`src/rtl/superfrog_pkg.sv`:
```
// Shared game types and small helpers for the obstacle field.
// Holds the game-state encoding, the default coordinate width and two pure functions.
package superfrog_pkg;

  typedef enum logic [1:0] {
    IDLE = 2'd0,
    PLAY = 2'd1,
    DEAD = 2'd2
  } game_state_t;

  localparam int CORDW_DEF = 16;

  // Lowest set bit index of v; 0 when v is all zeros.
  function automatic int prio_enc(input logic [15:0] v);
    int idx;
    idx = 0;
    for (int i = 15; i >= 0; i--) begin
      if (v[i]) idx = i;
    end
    return idx;
  endfunction

  function automatic int sat_add(input int a, input int b, input int max_v);
    return (a + b > max_v) ? max_v : a + b;
  endfunction

endpackage

```
`src/rtl/obstacle_lane.sv`:
```
// One falling obstacle: holds its x/y, applies per-frame motion and respawns
// above the field once it drops past the floor.
module obstacle_lane #(
  parameter int IDX       = 0,
  parameter int CORDW     = 16,
  parameter int RNDW      = 8,
  parameter int X_MIN     = 158,
  parameter int X_STEP    = 64,
  parameter int Y_INIT    = -300,
  parameter int Y_STAG    = 50,
  parameter int Y_FLOOR   = 230,
  parameter int Y_RESPAWN = -300
) (
  input  logic             clk_pix,
  input  logic             rst_n,
  input  logic             init,
  input  logic             step,
  input  logic [CORDW-1:0] speed,
  input  logic [RNDW-1:0]  rnd,
  output logic [CORDW-1:0] x,
  output logic [CORDW-1:0] y,
  output logic             respawn
);

  localparam logic signed [CORDW-1:0] X_INIT_C  = CORDW'(X_MIN + IDX * X_STEP);
  localparam logic signed [CORDW-1:0] Y_INIT_C  = CORDW'(Y_INIT - IDX * Y_STAG);
  localparam logic signed [CORDW-1:0] X_MIN_C   = CORDW'(X_MIN);
  localparam logic signed [CORDW-1:0] FLOOR_C   = CORDW'(Y_FLOOR);
  localparam logic signed [CORDW-1:0] RESPAWN_C = CORDW'(Y_RESPAWN);
  localparam logic [RNDW-1:0]         RND_OFS   = RNDW'(IDX * X_STEP);

  logic signed [CORDW-1:0] x_q, x_d, y_q, y_d;
  logic [RNDW-1:0]         rnd_ofs;

  // NOTE: every signal written here gets a default first, otherwise paths
  // that skip an assignment infer latches.
  always_comb begin
    x_d     = x_q;
    y_d     = y_q;
    respawn = 1'b0;
    rnd_ofs = rnd + RND_OFS;   // wraps mod 2^RNDW by width
    if (init) begin
      x_d = X_INIT_C;
      y_d = Y_INIT_C;
    end else if (step) begin
      if (y_q > FLOOR_C) begin
        respawn = 1'b1;
        y_d     = RESPAWN_C;
        x_d     = X_MIN_C + CORDW'(rnd_ofs);
      end else begin
        y_d = y_q + speed;
      end
    end
  end

  // NOTE: state flops use non-blocking assignments so every flop samples
  // pre-edge values regardless of statement order.
  always_ff @(posedge clk_pix or negedge rst_n) begin
    if (!rst_n) begin
      x_q <= X_INIT_C;
      y_q <= Y_INIT_C;
    end else begin
      x_q <= x_d;
      y_q <= y_d;
    end
  end

  assign x = x_q;
  assign y = y_q;

endmodule

```
`src/rtl/obstacle_field.sv`:
```
// Owner of N falling obstacles: game FSM, score/level, player collision and
// the opaque-pixel priority encoder; per-object motion lives in obstacle_lane.
module obstacle_field import superfrog_pkg::*; #(
  parameter int N_OBJ     = 5,
  parameter int CORDW     = CORDW_DEF,
  parameter int RNDW      = 8,
  parameter int X_MIN     = 158,
  parameter int X_STEP    = 64,
  parameter int Y_INIT    = -300,
  parameter int Y_STAG    = 50,
  parameter int Y_FLOOR   = 230,
  parameter int Y_RESPAWN = -300,
  parameter int SPEED0    = 1,
  parameter int SPEED_MAX = 6,
  parameter int SCOREW    = 8,
  parameter int LVL_SHIFT = 4,
  localparam int SELW     = (N_OBJ > 1) ? $clog2(N_OBJ) : 1
) (
  input  logic                   clk_pix,
  input  logic                   rst_n,
  input  logic                   frame,
  input  logic                   start,
  input  logic [RNDW-1:0]        rnd,
  input  logic [N_OBJ-1:0]       obj_draw,
  input  logic                   plr_draw,
  output logic [N_OBJ*CORDW-1:0] obj_x,
  output logic [N_OBJ*CORDW-1:0] obj_y,
  output logic                   obj_any,
  output logic [SELW-1:0]        obj_sel,
  output logic [1:0]             state,
  output logic                   dead,
  output logic [SCOREW-1:0]      score,
  output logic [3:0]             level,
  output logic [SELW-1:0]        hit_idx
);

  localparam int SCORE_MAX = (1 << SCOREW) - 1;

  game_state_t       state_q, state_d;
  logic [SCOREW-1:0] score_q, score_d;
  logic [SELW-1:0]   hit_q, hit_d;
  logic              lane_init, lane_step;
  logic [N_OBJ-1:0]  respawn;
  logic [CORDW-1:0]  speed;
  logic [3:0]        level_w;
  logic [31:0]       lvl_raw;
  int                spd_i;
  int                resp_cnt;

  for (genvar i = 0; i < N_OBJ; i++) begin : g_lane
    obstacle_lane #(
      .IDX(i), .CORDW(CORDW), .RNDW(RNDW), .X_MIN(X_MIN), .X_STEP(X_STEP),
      .Y_INIT(Y_INIT), .Y_STAG(Y_STAG), .Y_FLOOR(Y_FLOOR), .Y_RESPAWN(Y_RESPAWN)
    ) u_lane (
      .clk_pix (clk_pix),
      .rst_n   (rst_n),
      .init    (lane_init),
      .step    (lane_step),
      .speed   (speed),
      .rnd     (rnd),
      .x       (obj_x[i*CORDW +: CORDW]),
      .y       (obj_y[i*CORDW +: CORDW]),
      .respawn (respawn[i])
    );
  end

  always_comb begin
    lvl_raw  = 32'(score_q) >> LVL_SHIFT;
    level_w  = (lvl_raw > 32'd15) ? 4'd15 : lvl_raw[3:0];
    spd_i    = SPEED0 + int'(level_w);
    speed    = CORDW'((spd_i > SPEED_MAX) ? SPEED_MAX : spd_i);
    resp_cnt = 0;
    for (int i = 0; i < N_OBJ; i++) begin
      resp_cnt = resp_cnt + (respawn[i] ? 1 : 0);
    end
  end

  always_comb begin
    state_d   = state_q;
    score_d   = score_q;
    hit_d     = hit_q;
    lane_init = 1'b0;
    lane_step = 1'b0;
    case (state_q)
      IDLE: if (start) state_d = PLAY;
      PLAY: begin
        // A collision on a frame cycle still lets that frame's motion land.
        lane_step = frame;
        if (frame) score_d = SCOREW'(sat_add(int'(score_q), resp_cnt, SCORE_MAX));
        if (plr_draw && |obj_draw) begin
          state_d = DEAD;
          hit_d   = SELW'(prio_enc(16'(obj_draw)));
        end
      end
      DEAD: if (start) begin
        state_d   = IDLE;
        lane_init = 1'b1;
        score_d   = '0;
      end
      default: state_d = IDLE;
    endcase
  end

  always_ff @(posedge clk_pix or negedge rst_n) begin
    if (!rst_n) begin
      state_q <= IDLE;
      score_q <= '0;
      hit_q   <= '0;
    end else begin
      state_q <= state_d;
      score_q <= score_d;
      hit_q   <= hit_d;
    end
  end

  assign obj_any = |obj_draw;
  assign obj_sel = SELW'(prio_enc(16'(obj_draw)));
  assign state   = state_q;
  assign dead    = (state_q == DEAD);
  assign score   = score_q;
  assign level   = level_w;
  assign hit_idx = hit_q;

endmodule

```
`config.mk`:
```
export PLATFORM = asap7
export DESIGN_NAME = obstacle_field
export DESIGN_NICKNAME = d
export VERILOG_FILES = /design/src/rtl/superfrog_pkg.sv /design/src/rtl/obstacle_lane.sv /design/src/rtl/obstacle_field.sv
export SDC_FILE = /design/constraint.sdc
export NUM_CORES = 1
export LEC_CHECK = 0
export BUFFER_PORTS_ARGS = -buffer_cell BUFx4_ASAP7_75t_R
export CORE_MARGIN = 1
export CORE_UTILIZATION = 51
export CORNER = BC
export DETAILED_ROUTE_END_ITERATION = 6
export PLACE_DENSITY = 0.79
export SLEW_MARGIN = 0
export SYNTH_ARGS = -nofsm -noshare
export SYNTH_HDL_FRONTEND = slang
export SYNTH_SLANG_ARGS = --single-unit
```
`constraint.sdc`:
```
# times in ps, capacitances in fF
create_clock -name clk_pix -period 411 [get_ports clk_pix]
set_input_delay 61.65 -clock clk_pix [delete_from_list [all_inputs] [get_ports clk_pix]]
set_output_delay 61.65 -clock clk_pix [all_outputs]
set_load 2 [all_outputs]
```
# Word level (Yosys, flattened, before mapping)
# Index checks and enable logic that the tools add are counted.
[word_totals]
register_bits = 173
input_bits = 18
elab_cells = 131
[op_classes]
add_sub_neg = 18
order_cmp = 8
eq_ne = 6
mux = 68
n_reduce_logical = 18
[op_table]
columns = ["op", "n"]
rows = [
  ["$mux 16", 30],
  ["$add 16x5->16", 5],
  ["$gt 16x9->1 const B", 5],
  ["$add 8x8->9 const A", 4],
  ["$mux 8", 3],
  ["$mux 1", 23],
  ["$add 8x8->8 const B", 2],
  ["$pmux 8 s2", 1],
  ["$mux 3", 5],
  ["$reduce_bool 2->1", 7],
  ["$reduce_and 2->1", 6],
  ["$add 8x5->9", 1],
  ["$gt 9x8->1 const B", 1],
  ["$add 8x7->8 const B", 1],
  ["$ne 2x2->1 const B", 4],
  ["$mux 2", 3],
  ["$pmux 2 s3", 1],
  ["$reduce_and 3->1", 2],
  ["$add 1x4->5 const A", 1],
  ["$add 4x1->5", 1],
  ["$gt 5x3->1 const B", 1],
  ["$mux 5", 1],
  ["$reduce_or 5->1", 1],
  ["$add 3x1->4", 1],
  ["other kinds (8)", 8],
]

# Logic depth before layout (Yosys ltp)
# Gate-level depths: netlist (run 1).
[depth]
ltp_word = 14
ltp_mapped = 15
ltp_nobuf = 13

# By module
# From an unflattened synthesis (run 1), not the netlist that was laid out.
[hier_totals]
cells_unflattened = 1514
hier_area_um2 = 190.152
[modules_own_cells]
columns = ["module", "n_inst", "cells_per_inst", "area_each_um2"]
rows = [
  ["obstacle_lane (g_lane[3].u_lane)", 1, 315, 38.156],
  ["obstacle_lane (g_lane[4].u_lane)", 1, 286, 36.071],
  ["obstacle_lane (g_lane[2].u_lane)", 1, 278, 34.934],
  ["obstacle_lane (g_lane[0].u_lane)", 1, 265, 34.059],
  ["obstacle_lane (g_lane[1].u_lane)", 1, 253, 32.178],
  ["obstacle_field", 1, 117, 14.755],
]

# Least setup slack after synthesis (run 1)
# No wires, ideal clock.
[synth_timing]
kind = "input -> register"
from = "in frame"
to = "reg score_q[2] (netlist: score[2])"
setup_ps = 14.7
arrival_time_ps = 422.3
required_time_ps = 396.3
path_slack_ps = -25.9
cell_stages = 15
path_buffers = 3
path_cell_list = "INVx1 > OR3x1 > BUFx2 > AO211x2 > BUFx2 > BUFx2 > FAx1 > FAx1 > OR5x1 > AOI21x1 > FAx1 > XNOR2x2 > XNOR2x2 > NAND2x1 > OA21x2"
[synth_between]
elab_chain_len = 13
[synth_rtl]
columns = ["item", "line_no", "source"]
rows = [
  ["start, declared", "obstacle_field.sv:21", "input logic frame,"],
  ["$mux 1", "obstacle_field.sv:84", "case (state_q)"],
  ["$mux 1", "obstacle_lane.sv:45", "end else if (step) begin"],
  ["$mux 1", "obstacle_lane.sv:42", "if (init) begin"],
  ["$mux 1", "obstacle_field.sv:74", "resp_cnt = resp_cnt + (respawn[i] ? 1 : 0);"],
  ["$add 1x1->2", "obstacle_field.sv:74", ""],
  ["$add 2x1->3", "obstacle_field.sv:74", ""],
  ["$add 3x1->4", "obstacle_field.sv:74", ""],
  ["$add 4x1->5", "obstacle_field.sv:74", ""],
  ["$add 8x5->9", "superfrog_pkg.sv:24", "return (a + b > max_v) ? max_v : a + b;"],
  ["$gt 9x8->1", "superfrog_pkg.sv:24", ""],
  ["$mux 8", "superfrog_pkg.sv:24", ""],
  ["$mux 8", "obstacle_field.sv:89", "if (frame) score_d = SCOREW'(sat_add(int'(score_q), resp_cnt, SCORE_MAX));"],
  ["$pmux 8 s2", "obstacle_field.sv:84", ""],
  ["end signal, assigned", "obstacle_field.sv:111", "score_q <= score_d;"],
  ["end, declared", "obstacle_field.sv:40", "logic [SCOREW-1:0] score_q, score_d;"],
]
# Several ways; a longest one is shown, not always the timed one. The select of a mux whose other input is x is not followed.
# A chain may end at the register's enable or synchronous reset.

# Final worst setup path (run 1)
[layout_timing]
from = "reg g_lane[2].u_lane.y_q[13]"
to = "reg score_q[2] (netlist: score[2])"
[layout_between]
elab_chain_len = 13
[layout_rtl]
columns = ["item", "line_no", "source"]
rows = [
  ["start, declared", "obstacle_lane.sv:32", "logic signed [CORDW-1:0] x_q, x_d, y_q, y_d;"],
  ["start signal, assigned", "obstacle_lane.sv:64", "y_q <= y_d;"],
  ["$gt 16x9->1 (*)", "obstacle_lane.sv:46", "if (y_q > FLOOR_C) begin"],
  ["$mux 1 (*)", "obstacle_lane.sv:46", ""],
  ["$mux 1 (*)", "obstacle_lane.sv:45", ""],
  ["$mux 1 (*)", "obstacle_lane.sv:42", ""],
  ["$mux 1 (*)", "obstacle_field.sv:74", ""],
  ["$add 2x1->3 (*)", "obstacle_field.sv:74", ""],
  ["$add 3x1->4 (*)", "obstacle_field.sv:74", ""],
  ["$add 4x1->5 (*)", "obstacle_field.sv:74", ""],
  ["$add 8x5->9 (*)", "superfrog_pkg.sv:24", ""],
  ["$gt 9x8->1", "superfrog_pkg.sv:24", ""],
  ["$mux 8 (*)", "superfrog_pkg.sv:24", ""],
  ["$mux 8 (*)", "obstacle_field.sv:89", ""],
  ["$pmux 8 s2 (*)", "obstacle_field.sv:84", ""],
]
# Every way passes the cells marked *; elsewhere a longest branch is shown, timed or not. The select of a mux whose other input is x is not followed.

==> key figures, run 1 <==
Yosys
  • Yosys cell types: 44
  • Top cell type by total area after synthesis: DFFASRHQNx1
  • Yosys top cell area share: 43.9%
  • Asr flop ratio synth: 100%
  • Commonest cells in the synthesized netlist: 160 x INVx1, 138 x DFFASRHQNx1, 77 x AO21x1
  • Ranking of synthesized cells by area: DFFASRHQNx1 44%, INVx1 5.9%, AO21x1 5.7%
  • Mean Syn Cell Area: 0.133 um^2
  • Cells after synthesis: 892
  • Sequential fraction of the synthesis area: 43.9%
  • FF+latch count, synth: 138
  • Mapped Area: 119 um^2
  • Top FF cell, synth: DFFASRHQNx1
  • Cell with the most instances after synthesis: INVx1
  • Yosys Warn Count: 1

Worst setup path
  • Worst path cell trace: AND4x1 > AND4x1 > AO211x2 > FAx1 > FAx1 > OR5x1 > AOI21x1 > FAx1 > XNOR2x2 > XNOR2x2 > NAND2x1 > OA21x2
  • Req. time, crit path: 460 ps
  • CP max FO: 4
  • CP startpoint kind: flop
  • WS Path Type: reg -> reg
  • Worst path arrival time: 443 ps
  • RR Endpoint: score[2]
  • Slowest cell on the critical path: FAx1
  • CP Capture Type: flop
  • Worst path bufs/invs: 0
  • CP delay by family, top: adder cells
  • Setup slack, reg-to-reg: 17 ps
  • Top cell by count, worst path: FAx1
  • Launch point of the worst reg-to-reg path: g_lane[2].u_lane.y[13]
  • CP peak stage delay: 52 ps
  • Worst r2r path cells: 12

Die
  • Die X-Extent: 17.3 um
  • Initial Util: 51.7%
  • I/O pins: 200
  • Floorplan core area: 230 um^2
  • Die area: 299 um^2
  • Num rows: 56
  • Die Y: 17.3 um

Power and ir drop
  • VDD IR max: 5.45 mV
  • Pwr dens: 19500 nW/um^2
  • P_leak: 90.2 nW

Timing
  • Final setup fails: 0
  • Slew Limit Fails: 0
  • Slew headroom: 41.5%
  • Clk_skew: 4.08 ps
  • RSZ-0062 raised after global routing: false
  • Slew @ Worst Pin: 187 ps
  • Hold Fails Final Rpt: 0
  • Final period util: 95.8%
  • Minimum clock period: 394 ps
  • Fin Setup TNS: 0 ps
  • Fmax: 2540 MHz

GRT
  • Vias in the first global route: 8586
  • GRT Total Usage: 11.1%
  • Pin count of the biggest net entering global routing: 60
  • GRT Residual Overflow: 0
  • First-pass GRT wire length: 4290 um

CTS
  • Worst-Skew Late Latency: 62 ps
  • Clock H-tree levels: 4
  • CTS tree: done
  • Clk pin slew, worst setup/hold paths: 12 ps
  • Hold buffer count at cts: 0
  • Clock Sinks: 138
  • CTS Buffer Depth: 2
  • CTS root buffer: BUFx4
  • Num CTS Buffers: 17

Placement
  • Post-Place Cells: 1300
  • Number of I/O port buffers: 164
  • GP Congestion: 0.564
  • Dpl hpwl: 2080 um

Flow run
  • MaxCap Viol Count: 0

Route
  • Routed len/inst: 2.04 um
  • Via count: 9279
  • 1st-iter DRT viols: 206
  • Routed wire length: 2730 um
  • Drt pass-1 iters: 4
  • Final ANT Viol Nets: 0
  • Vias per inst: 6.96
  • DR DRC count: 0

Cells and area
  • Register area: 52.3 um^2
  • Share of post-route cells with drive strength above 1: 30.5%
  • Layout net count: 1234
  • Post-route non-filler standard cell count: 1333
  • Antenna Cells: 0
  • Area of the multi-input gates: 53.7 um^2
  • Layout fillers: 1225
  • Area growth syn-to-layout: 25.6%

Status
  • Status: finished clean

Hold path
  • Hold Crit Class: in -> async
power by group:
part	internal [mW]	leakage, nW	switching [mW]
sequential	0.752	16.6	0.162
clock	0.296	4.51	0.210
combinational	0.774	69.1	0.727
total	1.82	90.2	1.10
how the worst max path moves through the flow:
stage	cells after the start	from	endpoint	slack (ps)
2_1_floorplan	14	g_lane[2].u_lane.y[12]	score[2]	0.6
4_1_cts	12	state[1]	score[2]	2
5_1_grt	12	g_lane[2].u_lane.y[14]	score[2]	2
3_3_place_gp	13	frame	score[2]	-9
3_5_place_dp	13	frame	score[2]	-16
6_report	12	g_lane[2].u_lane.y[13]	score[2]	17
per-stage QoR:
| step | util (%) | area [um^2] | total power, mW | hold slack (ps) | worst slack (ps) |
|---|---|---|---|---|---|
| floorplan | - | 127 | 1.94 | 35.9 | 0.645 |
| global placement | 62.6 | 144 | 2.41 | 38.0 | -9.32 |
| detailed placement | 62.6 | 144 | 2.42 | 38.5 | -16.3 |
| CTS | 64.9 | 149 | 2.93 | 8.01 | 2.38 |
| global route | 64.9 | 150 | 3.02 | 6.50 | 1.80 |
| finish | 64.9 | 150 | 2.92 | 9.50 | 17.3 |
worst reg2reg max path: cells and delay by family, from the launching register on:
family / cells / stage delay (ps)
adders and majority gates: 3 / 119
and+or+nand+nor: 4 / 97
AOI/OAI and AO/OA: 3 / 67
xor gates and xnor gates: 2 / 49
DFF: 1 / 48
repair_timing:
action                     CTS  global route
setup endpoints to repair    0             2
resized for setup            0             0
setup buffers                0             1
state kept, by name, summed over array words and instances, names as in the netlist:
signal           count
state                2
g_lane.u_lane.x     45
g_lane.u_lane.y     80
hit_idx              3
score                8
routing by layer:
layer  routed length, um  GRT usage (%)
M7                     0              0
M6                     0              0
M5                   108           3.52
M4                   363           3.67
M3                  1330           21.8
M2                   924           25.6
layout make-up:
cell class	count	share of cell area, %
Clock inverter	9	0.634
Multi-Input combinational cell	511	35.9
Sequential cell	138	35.0
Timing Repair Buffer	203	13.5
Clock buffer	23	2.86
Tap cell	112	2.18
Tie cell	173	5.06
Inverter	164	4.88
cells in the final DEF (no fill, tap or decap), types with 16 or more instances in the layout:
cell type	n
BUFx4	165
INVx1	159
DFFASRHQNx1	138
TIEHIx1	138
AO21x1	77
NAND2x1	59
OR3x1	57
BUFx3	38
AND3x1	36
TIELOx1	35
AND2x2	31
XNOR2x2	30
OAI21x1	25
NOR2x1	24
OA21x2	23
AOI21x1	19
OR4x1	18
AND4x1	17
BUFx10	16
kinds of logic (layout without fill, tap and decap cells):
| kind of cell | count (synthesis) | in the layout | share of synthesized area (%) |
|---|---|---|---|
| simple gates | 273 | 273 | 21.0 |
| buf+inv | 241 | 399 | 10.9 |
| compound gates | 190 | 190 | 17.5 |
| flops | 138 | 138 | 43.9 |
| xor+xnor | 34 | 34 | 4.58 |
| fa+ha+maj | 14 | 14 | 2.03 |
| other cells | 2 | 173 | 0.0735 |
No activity file was read; power rests on OpenSTA's default activity.
==> inputs of run 2 (changes only) <==
--- a/config.mk
+++ b/config.mk
@@ -5,6 +5,7 @@
 export SDC_FILE = /design/constraint.sdc
 export NUM_CORES = 1
 export LEC_CHECK = 0
+export ABC_AREA = 1
 export BUFFER_PORTS_ARGS = -buffer_cell BUFx4_ASAP7_75t_R
 export CORE_MARGIN = 1
 export CORE_UTILIZATION = 51
==> constraint.sdc (replaced) <==
# times in ps, capacitances in fF
create_clock -name clk_pix -period 330 [get_ports clk_pix]
set_input_delay 49.5 -clock clk_pix [delete_from_list [all_inputs] [get_ports clk_pix]]
set_output_delay 49.5 -clock clk_pix [all_outputs]
set_load 2 [all_outputs]
==> key figures, run 2 <==
Timing
  • Fmax: 2880 MHz
  • Slew @ Worst Pin: 112 ps
  • Hold Worst Slack: 11.2 ps
  • Final period util: 105%
  • Hold Fails Final Rpt: 0
  • Clk_skew: 3.62 ps
  • Final setup fails: 8
  • RSZ-0062 raised after global routing: true
  • Minimum clock period: 347 ps
  • Slew headroom: 65.1%
  • Worst setup margin: -16.8 ps
  • Slew Limit Fails: 0

Placement
  • Dpl hpwl: 2140 um
  • Post-Place Cells: 1381
  • Pre-CTS WS: -16.8 ps
  • GP Congestion: 0.576
  • DP Area: 153 um^2
  • Number of I/O port buffers: 164

Hold path
  • Hold Crit Class: in -> reg
  • Hold Startpoint: start
  • Worst Hold End: state[1]
  • Hold path cells: 3

Yosys
  • Cells after synthesis: 927
  • Cell with the most instances after synthesis: INVx1
  • Commonest cells in the synthesized netlist: 153 x INVx1, 138 x DFFASRHQNx1, 83 x NAND2x1
  • Mapped Area: 124 um^2
  • Asr flop ratio synth: 100%
  • Top FF cell, synth: DFFASRHQNx1
  • Yosys Warn Count: 1
  • FF+latch count, synth: 138
  • Mean Syn Cell Area: 0.134 um^2
  • Ranking of synthesized cells by area: DFFASRHQNx1 42%, NAND2x1 5.8%, OAI21x1 5.6%
  • Yosys top cell area share: 42.1%
  • Sequential fraction of the synthesis area: 42.1%
  • Yosys cell types: 44
  • Top cell type by total area after synthesis: DFFASRHQNx1

Route
  • Via count: 9261
  • Routed len/inst: 1.93 um
  • 1st-iter DRT viols: 214
  • Routed wire length: 2760 um
  • DR DRC count: 0
  • Drt pass-1 iters: 4
  • Final ANT Viol Nets: 0
  • Vias per inst: 6.49

Worst setup path
  • Slowest cell on the critical path: FAx1
  • CP peak stage delay: 50 ps
  • Worst path cell trace: INVx3 > AND3x4 > OAI21x1 > NAND2x2 > NAND2x2 > NOR2x2 > INVx3 > FAx1 > FAx1 > BUFx3 > NOR3x2 > AOI21x1 > NOR3x2 > AOI21x1 > OAI21x1
  • RR Endpoint: score[0]
  • CP startpoint kind: flop
  • Setup slack, reg-to-reg: -17 ps
  • Worst path arrival time: 393 ps
  • Worst r2r path cells: 15
  • Req. time, crit path: 376 ps
  • WS Path Type: reg -> reg
  • CP Capture Type: flop
  • Launch point of the worst reg-to-reg path: g_lane[2].u_lane.y[6]
  • CP max FO: 6

Power and ir drop
  • Power, Total: 3.20 mW
  • P_leak: 100 nW
  • Pwr dens: 20000 nW/um^2
  • VDD IR max: 6.52 mV

Die
  • Die X-Extent: 17.6 um
  • Die area: 310 um^2
  • Floorplan core area: 239 um^2
  • Num rows: 57
  • Die Y: 17.6 um
  • I/O pins: 200
  • Initial Util: 52.0%

GRT
  • Vias in the first global route: 8720
  • Pin count of the biggest net entering global routing: 44
  • GRT Residual Overflow: 0
  • First-pass GRT wire length: 4280 um
  • GRT Total Usage: 10.9%

Cells and area
  • Area growth syn-to-layout: 28.8%
  • Layout fillers: 1246
  • Most common cell after layout, fill and taps aside: BUFx4
  • Register area: 52.3 um^2
  • Area of the multi-input gates: 58.4 um^2
  • Design area: 160 um^2
  • Share of post-route cells with drive strength above 1: 34.9%
  • Layout net count: 1328
  • Max FFs per register: 80
  • Antenna Cells: 0
  • Post-route non-filler standard cell count: 1427
  • Commonest cells after routing, fill and taps aside: 165 x BUFx4, 151 x INVx1, 138 x DFFASRHQNx1, 138 x TIEHIx1, 82 x NAND2x1

CTS
  • CTS root buffer: BUFx4
  • Num CTS Buffers: 17
  • CTS tree: done
  • CTS Buffer Depth: 2
  • Clk pin slew, worst setup/hold paths: 13 ps
  • Worst-Skew Late Latency: 62 ps
  • Clock H-tree levels: 4
  • Clock Sinks: 138

Status
  • Failing checks: setup timing
  • Status: complete, but fails checks

Flow run
  • MaxCap Viol Count: 0
-- run 2: cell types whose count changed in the layout (fill, tap and decap cells not counted), sizes merged, moves of 10 or more --
cell / before / now
AND3: 36 / 55
AND4: 18 / 4
AOI22: 6 / 17
BUF: 226 / 272
INV: 172 / 198
NAND2: 59 / 88
NOR2: 24 / 63
OA21: 23 / 13
OA211: 14 / 3
OAI21: 25 / 60
OR3: 58 / 5
OR4: 18 / 5
XNOR2: 30 / 4
XOR2: 4 / 36
-- run 2: area by class of cell --
cell class | instances | share of cell area [%]
clock inverter | 9 | 0.482
sequential | 138 | 32.7
tap | 114 | 2.08
timing repair buffer | 251 | 15.4
tie | 173 | 4.72
multi-input combinational | 532 | 36.5
clock buffer | 21 | 2.55
inverter | 189 | 5.63
-- run 2: how the worst max path moves through the flow --
stage	from	to	slack [ps]	cells after the start
2_1_floorplan	g_lane[2].u_lane.y[10]	score[3]	-54	14
3_3_place_gp	g_lane[0].u_lane.y[6]	score[0]	-13	13
3_5_place_dp	g_lane[0].u_lane.y[6]	score[0]	-17	13
4_1_cts	g_lane[0].u_lane.y[8]	score[5]	-17	12
5_1_grt	g_lane[2].u_lane.y[6]	score[5]	-29	15
6_report	g_lane[2].u_lane.y[6]	score[0]	-17	15
-- run 2: cells by family after synthesis --
kind of cell | count (synthesis) | synth area share [%]
XOR/XNOR | 40 | 5.18
AND/OR/NAND/NOR | 286 | 22.8
flip-flops | 138 | 42.1
AO/OA/AOI/OAI | 195 | 16.8
adder cells (fa/ha/maj) | 11 | 1.63
other | 2 | 0.0703
buffers and inverters | 255 | 11.5
-- run 2: worst max-delay path: cells and delay by family (launching register included) --
kind                       cells  cell delay (ps)
and+or+nand+nor                6               88
buffers and inverters          3               40
DFF                            1               49
adders and majority gates      2               97
AOI/OAI and AO/OA              4               52
-- run 2: power by group --
group          internal [mW]  switching (mW)
Sequential             0.814           0.134
Clock                  0.359           0.263
Combinational          0.800           0.830
-- run 2: metal layers --
metal | wire, um | GRT usage (%) | up-vias
M7 | 0 | 0 | -
M6 | 5 | 0 | 0
M5 | 112 | 3.11 | 2
M4 | 355 | 4.18 | 135
M3 | 1370 | 22.0 | 672
M2 | 910 | 24.1 | 5013
M1 | - | - | 3439
-- run 2: metrics by stage --
step | setup TNS [ps] | utilization (%)
6_report | -113 | 66.9
5_1_grt | -220 | 66.9
4_1_cts | -110 | 66.3
3_5_place_dp | -111 | 64.0
3_3_place_gp | -81.5 | 64.0
2_1_floorplan | -322 | -
-- run 2: timing repair --
item,4_1_cts,5_1_grt
setup buffers,4,11
endpoints found under the hold margin,0,2
endpoints found under the setup margin,8,11
pin swaps,18,19
resized for setup,4,7
hold buffers,0,1
==> inputs of run 3 (changes only) <==
--- a/config.mk
+++ b/config.mk
@@ -12,6 +12,7 @@
 export CORNER = BC
 export DETAILED_ROUTE_END_ITERATION = 6
 export PLACE_DENSITY = 0.79
+export RECOVER_POWER = 100
 export SLEW_MARGIN = 0
 export SYNTH_ARGS = -nofsm -noshare
 export SYNTH_HDL_FRONTEND = slang
==> key figures, run 3 (same netlist as run 2, synthesis figures left out) <==
CTS
  • Num CTS Buffers: 17
  • Worst-Skew Late Latency: 62 ps
  • Clock H-tree levels: 4
  • CTS tree: done
  • CTS Buffer Depth: 2
  • Clk pin slew, worst setup/hold paths: 13 ps
  • CTS root buffer: BUFx4
  • Clock Sinks: 138

Power and ir drop
  • Flop pwr share: 29.8%
  • Power, Total: 3.16 mW
  • Psw: 1.21 mW
  • Sw Share: 38.3%
  • Clock power share: 19.7%
  • VDD IR max: 6.37 mV
  • Pwr dens: 20000 nW/um^2
  • P_leak: 97.1 nW
  • Combinational share of power: 50.5%
  • Pint: 1.95 mW

Hold path
  • Hold Crit Class: in -> reg

Cells and area
  • Area growth syn-to-layout: 27.1%
  • Most common cell after layout, fill and taps aside: INVx1
  • Max FFs per register: 80
  • Design area: 158 um^2
  • Commonest cells after routing, fill and taps aside: 169 x INVx1, 164 x BUFx4, 138 x DFFASRHQNx1, 138 x TIEHIx1, 85 x NAND2x1
  • Antenna Cells: 0
  • Post-Route Utilization: 66.0%
  • Share of post-route cells with drive strength above 1: 32.7%
  • Layout net count: 1328

Status
  • Failing checks: setup timing
  • Status: complete, but fails checks

Timing
  • Final setup fails: 17
  • Slew headroom: 39.1%
  • Worst setup margin: -16.6 ps
  • Slew Limit Fails: 0
  • RSZ-0062 raised after global routing: true
  • Clk_skew: 3.89 ps
  • Fin Setup TNS: -127 ps
  • Hold Fails Final Rpt: 0
  • Slew @ Worst Pin: 195 ps
  • Final period util: 105%
  • Fmax: 2890 MHz
  • Minimum clock period: 347 ps

Worst setup path
  • CP Capture Type: flop
  • CP startpoint kind: flop
  • Req. time, crit path: 376 ps
  • Worst path arrival time: 393 ps
  • CP max FO: 6
  • WS Path Type: reg -> reg

Die
  • I/O pins: 200
  • Floorplan core area: 239 um^2
  • Num rows: 57
  • Die X-Extent: 17.6 um
  • Die Y: 17.6 um
  • Initial Util: 52.0%
  • Die area: 310 um^2

Placement
  • Dpl hpwl: 2140 um
  • GP Congestion: 0.576
  • DP Area: 153 um^2
  • Pre-CTS WS: -16.8 ps
  • Number of I/O port buffers: 164

Route
  • DR DRC count: 0
  • Drt pass-1 iters: 4
  • Routed wl M3: 1380 um
  • Routed len/inst: 1.94 um
  • Final ANT Viol Nets: 0
  • WL M2: 918 um
  • 1st-iter DRT viols: 223
  • Vias per inst: 6.46
  • M4 Wirelength: 358 um
  • Via count: 9218
  • Routed wire length: 2760 um

GRT
  • GRT Total Usage: 10.9%
  • Pin count of the biggest net entering global routing: 44
  • Vias in the first global route: 8720
  • First-pass GRT wire length: 4280 um
  • GRT Residual Overflow: 0

Flow run
  • MaxCap Viol Count: 0
[run 3: layout make-up]
class / instances / area [um^2]
Fill cell: 1291 / 81.3
Multi-Input combinational cell: 532 / 57.7
Sequential cell: 138 / 52.3
Timing Repair Buffer: 251 / 23.6
Inverter: 189 / 8.66
Tie cell: 173 / 7.57
Clock buffer: 21 / 4.08
Tap cell: 114 / 3.32
Clock inverter: 9 / 0.773
[run 3: routing by layer]
metal	GRT usage, %	vias to the layer above	share of wire [%]
M4	4.18	135	13
M5	3.11	0	4.0
M7	0	-	0
M6	0	0	0
M2	24.1	4981	33
M3	22.0	662	50
M1	-	3440	-
[run 3: worst max-delay path, cell delays in order (launching register included)]
cell         delay, ps
DFFASRHQNx1         49
INVx3               10
AND3x4              20
OAI21x1             11
NAND2x2             13
NAND2x2              9
NOR2x2              11
INVx3                8
FAx1                50
FAx1                47
BUFx3               23
NOR3x2              12
AOI21x1             21
NOR3x2              23
AOI21x1             11
OAI21x1             10
[run 3: metrics by stage]
step / std cells / hold slack [ps]
6_report: 1427 / 10.4
5_1_grt: 1427 / 8.37
4_1_cts: 1415 / 1.29
3_5_place_dp: 1381 / 39.5
3_3_place_gp: 1381 / 39.3
2_1_floorplan: 1098 / 23.7
[run 3: power groups by stage]
stage / logic (mW) / clock network, mW / registers (mW)
after floorplan: 1.10 / 0 / 0.961
after global placement: 1.61 / 0 / 0.958
after detailed placement: 1.62 / 0 / 0.960
after CTS: 1.63 / 0.627 / 0.948
after global routing: 1.66 / 0.649 / 0.951
final: 1.60 / 0.622 / 0.941
[run 3: path summary, 6_finish.rpt]
path | start | end | slack, ps | cells after the start
hold reg to reg | g_lane[2].u_lane.x[2] | g_lane[2].u_lane.x[2] | 40 | 1
setup reg to reg | g_lane[2].u_lane.y[6] | score[0] | -17 | 15
hold / removal | start | state[1] | 10 | 3
max in group asynchronous | rst_n | g_lane[1].u_lane.x[3] | 142 | 3
setup / recovery | g_lane[2].u_lane.y[6] | score[0] | -17 | 15
min in group asynchronous | rst_n | g_lane[4].u_lane.y[7] | 28 | 2
[run 3: what timing repair did]
item,4_1_cts,5_1_grt
setup buffers,4,11
resized for setup,4,7
hold buffers,0,1
hold endpoints to repair,0,2
setup endpoints to repair,8,11
pin swaps,18,19
